==> src/rtl/sa_leaf_stage.sv <==
// Leaf stream stage: buffers upstream words in a small FIFO and stamps each one
// with the instance index and a wrapping sequence number.
module sa_leaf_stage #(
  parameter int DATA_W  = 8,
  parameter int DEPTH   = 4,
  parameter int INST_ID = 0,
  parameter int SEQ_W   = 4
) (
  input  logic                       clk,
  input  logic                       rst,
  input  logic                       in_valid,
  output logic                       in_ready,
  input  logic [DATA_W-1:0]          in_data,
  output logic                       out_valid,
  input  logic                       out_ready,
  output logic [DATA_W-1:0]          out_data,
  output logic [2:0]                 out_id,
  output logic [SEQ_W-1:0]           out_seq,
  output logic [$clog2(DEPTH+1)-1:0] count
);

  localparam int PTR_W = $clog2(DEPTH);
  localparam int CNT_W = $clog2(DEPTH + 1);

  logic [DATA_W-1:0] data_q [DEPTH];
  logic [SEQ_W-1:0]  seqs_q [DEPTH];

  logic [PTR_W-1:0] wr_ptr_q, wr_ptr_d;
  logic [PTR_W-1:0] rd_ptr_q, rd_ptr_d;
  logic [CNT_W-1:0] count_q, count_d;
  logic [SEQ_W-1:0] seq_ctr_q, seq_ctr_d;

  logic push, pop;

  // Handshake qualifiers depend only on registered occupancy.
  assign in_ready  = (count_q != CNT_W'(DEPTH));
  assign out_valid = (count_q != '0);
  assign push      = in_valid && in_ready;
  assign pop       = out_valid && out_ready;

  assign out_data = data_q[rd_ptr_q];
  assign out_seq  = seqs_q[rd_ptr_q];
  assign out_id   = 3'(INST_ID);
  assign count    = count_q;

  always_comb begin
    wr_ptr_d  = wr_ptr_q;
    rd_ptr_d  = rd_ptr_q;
    count_d   = count_q;
    seq_ctr_d = seq_ctr_q;
    if (push) begin
      wr_ptr_d  = wr_ptr_q + PTR_W'(1);
      seq_ctr_d = seq_ctr_q + SEQ_W'(1);
    end
    if (pop) begin
      rd_ptr_d = rd_ptr_q + PTR_W'(1);
    end
    case ({push, pop})
      2'b10:   count_d = count_q + CNT_W'(1);
      2'b01:   count_d = count_q - CNT_W'(1);
      default: count_d = count_q;
    endcase
  end

  always_ff @(posedge clk) begin
    if (rst) begin
      wr_ptr_q  <= '0;
      rd_ptr_q  <= '0;
      count_q   <= '0;
      seq_ctr_q <= '0;
      data_q    <= '{default: '0};
      seqs_q    <= '{default: '0};
    end else begin
      wr_ptr_q  <= wr_ptr_d;
      rd_ptr_q  <= rd_ptr_d;
      count_q   <= count_d;
      seq_ctr_q <= seq_ctr_d;
      if (push) begin
        data_q[wr_ptr_q] <= in_data;
        seqs_q[wr_ptr_q] <= seq_ctr_q;
      end
    end
  end

endmodule

==> config.mk <==
export PLATFORM = ihp-sg13g2
export DESIGN_NAME = sa_leaf_stage
export DESIGN_NICKNAME = d
export VERILOG_FILES = /design/src/rtl/sa_leaf_stage.sv
export SDC_FILE = /design/constraint.sdc
export NUM_CORES = 1
export LEC_CHECK = 0
export BUFFER_PORTS_ARGS = -buffer_cell sg13g2_buf_2
export CORE_UTILIZATION = 40
export DETAILED_ROUTE_END_ITERATION = 10
export GPL_ROUTABILITY_DRIVEN = 0
export GPL_TIMING_DRIVEN = 0
export PLACE_DENSITY = 0.55
export SKIP_LAST_GASP = 1
export SYNTH_ARGS = -nofsm -noshare
export SYNTH_HDL_FRONTEND = slang
export SYNTH_SLANG_ARGS = --single-unit
==> constraint.sdc <==
create_clock -name clk -period 2.55 [get_ports clk]
set_input_delay 0.51 -clock clk [delete_from_list [all_inputs] [get_ports clk]]
set_output_delay 0.51 -clock clk [all_outputs]
set_load 0.01 [all_outputs]
== Word level (Yosys, flattened, before mapping) ==
Index checks and enable logic that the tools add are counted.
Widths: inputs -> output; s select.

* Register bits: 59
* Output and inout port bits: 20
* Logic and storage cells: 43

* Add/subtract/negate cells: 5
* Order comparisons: 3
* Eq/ne operators: 3
* Muxes and demuxes: 13
* Bitwise gates (word level): 2
* Reduce and logical (&&, ||, !) cells: 5

{| class="wikitable"
|+ Operator list
! operator !! number
|-
| $bwmux 32 || 1
|-
| $mux 8 || 3
|-
| $bmux 8 s2 || 1
|-
| $bwmux 16 || 1
|-
| $demux 8 s2 || 1
|-
| $mux 4 || 3
|-
| $bmux 4 s2 || 1
|-
| $demux 4 s2 || 1
|-
| $ge 3x3->1 const B || 2
|-
| $not 2->3 || 2
|-
| $pmux 3 s2 || 1
|-
| $add 2x1->2 const B || 2
|-
| $add 4x1->4 const B || 1
|-
| $add 3x1->3 const B || 1
|-
| $logic_and 1x1->1 || 3
|-
| $lt 3x1->1 const B || 1
|-
| $ne 3x3->1 const B || 1
|-
| $reduce_bool 3->1 || 1
|-
| $sub 3x1->3 const B || 1
|-
| $eq 2x1->1 const B || 1
|-
| $eq 2x2->1 const B || 1
|-
| $reduce_bool 2->1 || 1
|}

== Logic depth before layout (Yosys ltp) ==
* Word-level depth: 6
* Gate-level depth with buffers: 6
* Depth with buffers taken out: 4

== Worst setup path after synthesis ==
No wires, ideal clock.

* Path kind: reg-to-output
* From: reg rd_ptr_q[0]
* To: out out_data[0]
* Arrival: 0.785 ns
* Required time: 2.040 ns
* Slack: 1.255 ns
* Cell stages (with the launch flop): 4
* Cell sequence: dfrbpq_1 > buf_2 > buf_2 > mux4_1

* Longest elaborated chain between the ends: 4

{| class="wikitable"
|+ Ends and longest elaborated chain
! what !! RTL line !! source
|-
| start, declared || 29 || <nowiki>logic [PTR_W-1:0] rd_ptr_q, rd_ptr_d;</nowiki>
|-
| start signal, assigned || 75 || <nowiki>rd_ptr_q <= rd_ptr_d;</nowiki>
|-
| $not 2->3 (not written as such) || 41 || <nowiki>assign out_data = data_q[rd_ptr_q];</nowiki>
|-
| $bmux 8 s2 || 41 ||
|-
| $mux 8 (not written as such) (2 in series) || 41 ||
|-
| end, declared || 16 || <nowiki>output logic [DATA_W-1:0] out_data,</nowiki>
|}

Every way passes these cells. The select of a mux whose other input is x is not followed.

== Worst setup path after layout ==
* From: reg rd_ptr_q[0]
* To: out out_data[5]

Same word-level chain as after synthesis.

==> results.cfg <==
[clock_tree]
cts_resized = 0
postCtsSetupBuffers = 0
ctsRootBufferMaster = buf_4
clk_pin_slew_ps = 30
cts_buffers = 17
worstSkewPairLatency_ps = 330
tritoncts = built
clock_path_buffers = 2
holdBufCountCts = 0
clkSinkCount = 59
htreeDepth = 4

[die]
nWellTaps = 0
start_util = 0.4163
rows = 30
die_h_um = 152.3
core_area_sq_um = 13230
dieArea_sq_um = 23200
fp.dieW_um = 152.3
ioPinCount = 32

[logic_synthesis]
syn-cell-area_sq_um = 5507
syn_avg_cell_area_sq_um = 18.11
syn_inst = 304
ys.flop_type = dfrbpq_1
ys_seq_area_frac = 0.5249
synth_top_cell_by_area = dfrbpq_1
yosysMostFrequentCell = nand2_1
ys_ff_latch = 59
ys_types = 28
netlist_top_cells_count = nand2_1, dfrbpq_1, a21oi_1
ys_warn_count = 1
yosys.area.top_type_share = 0.5249
synth_area_leaders = dfrbpq_1, nand2_1, mux4_1

[power_and_ir_drop]
power_mw = 2.247
p_leak_nw = 434.6
ir_drop_uv = 10760
cellPowerDensity_nw_per_um2 = 332.4

[flow_run]
cap_violations = 0

[hold_path]
hold_class = flop to flop
whs_endpoint = seqs_q[7]$_SDFFE_PP0P_
min_from = seqs_q[7]$_SDFFE_PP0P_
hold_depth = 2

[sta]
rsz0062_at_grt = false
slew_headroom = 0.8106
post-route-min-period_ps = 2144
clock.fmax_mhz = 466.4
drv_fanout = 1
hold_slack_ps = 297.9
finalSetupTns_ps = 0
fin_crit_sh = 0.8409
worst_pin_slew_ps = 474.9
finalHoldViolCount = 0
setup_viol = 0
slew_viol_final = 0
skew_ps = 4.054

[routing]
wl_mm = 10.83
routedLengthmetal2_mm = 5.561
dr.pass1.iters = 4
wl_per_cell_um = 24.96
drt_iter0_drc = 127
viasPerCell = 5.505
via_count = 2389
routed-wl-metal3_mm = 5.146
final_antenna_net_count = 0
dr_wl_metal4_um = 123
drc = 0

[grt]
grt_usage = 0.06714
antenna_found_initial = 0
grt.overflow.total = 0
grt_max_degree = 17
grt_first_pass_wirelength_mm = 16.98
grt_pass1_vias = 2522

[worst_setup_path]
cp_num_buf_inv = 4
crit_family = buffers and inverters
cpPeakStageDelay_ps = 400
rr_worst_depth = 8
worst_setup_path_start_kind = flop
r2r_start = count[0]$_SDFFE_PP0P_
worst_path_most_repeated_cell = buf_2
path_class = flop to primary output
critPathArrivalTime_ps = 1630
reg2reg_slack_ps = 870
crit_chain = buf_2, buf_2, buf_1, mux4_1, buf_2
r2r_end = data_q[25]$_SDFFE_PP0P_
cp_max_fo = 8
cp-end-kind = primary output
cp_slowest_cell = buf_1
crit_required_ps = 2040

[place]
dp_hpwl_mm = 8.030
portBuffers = 27
dpl.cell_count = 412

[final_layout]
diodes = 0
layout.nets = 443
fillCellCount = 765
synthToLayoutAreaGrowth_pct = 22.73
layout-drive-gt1-share = 0.1452
fin_cells = 434

[status]
outcome = complete, but fails checks
violations = max-fanout violations
layout by cell type (no fill, tap or decap), drive strengths merged:
cell type / instances
dfrbpq: 59
inv: 9
tiehi: 59
and3: 1
tielo: 3
a21oi: 46
nor3: 1
xnor2: 4
a21o: 5
nor2: 9
nand2: 76
nor2b: 26
mux2: 14
mux4: 12
nand2b: 2
o21ai: 2
buf: 90
nor4: 1
xor2: 2
or3: 2
nand3: 5
nand3b: 5
nand4: 1
routing by layer:
metal	GRT usage	share of wire	vias to the layer above
Metal1	-	-	1277
Metal2	0.1635	0.51	1090
Metal3	0.1111	0.48	22
Metal4	0	0.011	0
Metal5	0	0	-
sequential cells by signal (all words and copies together) (netlist names):
name       count
seq_ctr_q      4
count          3
data_q        32
wr_ptr_q       2
seqs_q        16
rd_ptr_q       2
power by group:
group / internal, mW / total, mW / switching, mW
clock: 0.478 / 0.754 / 0.276
combinational: 0.0955 / 0.186 / 0.0906
sequential: 1.29 / 1.31 / 0.0146
worst max-delay path by stage:
| stage | slack, ps | depth (start not counted) | end | start |
|---|---|---|---|---|
| 3_5_place_dp | 720 | 5 | out_data[4] | rd_ptr_q[0]$_SDFFE_PP0P_ |
| 4_1_cts | 370 | 5 | out_data[4] | rd_ptr_q[0]$_SDFFE_PP0P_ |
| 6_report | 410 | 5 | out_data[5] | rd_ptr_q[0]$_SDFFE_PP0P_ |
| 2_1_floorplan | 1260 | 3 | out_data[0] | rd_ptr_q[0]$_SDFFE_PP0P_ |
| 3_3_place_gp | 1020 | 7 | seqs_q[5]$_SDFFE_PP0P_ | in_valid |
| 5_1_grt | 290 | 5 | out_data[4] | rd_ptr_q[0]$_SDFFE_PP0P_ |
worst register-to-register path, stage by stage (launching register included):
cell	delay (ps)
dfrbpq_1	190
buf_1	160
nor2_2	90
buf_1	150
a21oi_2	170
and3_2	230
buf_8	100
buf_1	250
mux2_1	230
cell families (layout without fill, tap and decap cells):
| group | Yosys count | count (layout) | synth area share |
|---|---|---|---|
| simple gates | 129 | 129 | 0.1918 |
| flops | 59 | 59 | 0.5249 |
| compound gates | 53 | 53 | 0.09160 |
| buf+inv | 29 | 99 | 0.04349 |
| mux | 26 | 26 | 0.1298 |
| xor+xnor | 6 | 6 | 0.01582 |
| other cells | 2 | 62 | 0.002636 |
cell type report:
cell class | instances | area [sq um] | share of cell area
Buffer | 25 | 217.7 | 0.03221
Inverter | 4 | 21.77 | 0.003221
Clock buffer | 17 | 391.9 | 0.05799
Tie cell | 62 | 450.0 | 0.06658
Timing Repair Buffer | 48 | 397.4 | 0.05879
Multi-Input combinational cell | 214 | 2362 | 0.3495
Clock inverter | 5 | 27.22 | 0.004027
Sequential cell | 59 | 2890 | 0.4277
metrics by stage:
stage | instance area (sq um) | setup WS (ps) | util
after floorplan | 5942 | 1255 | -
after global placement | 6187 | 1017 | 0.4678
after detailed placement | 6340 | 719.0 | 0.4793
after CTS | 6759 | 371.6 | 0.5110
after global routing | 6759 | 292.7 | 0.5110
final | 6759 | 405.8 | 0.5110
No activity file was read; power rests on OpenSTA's default activity.
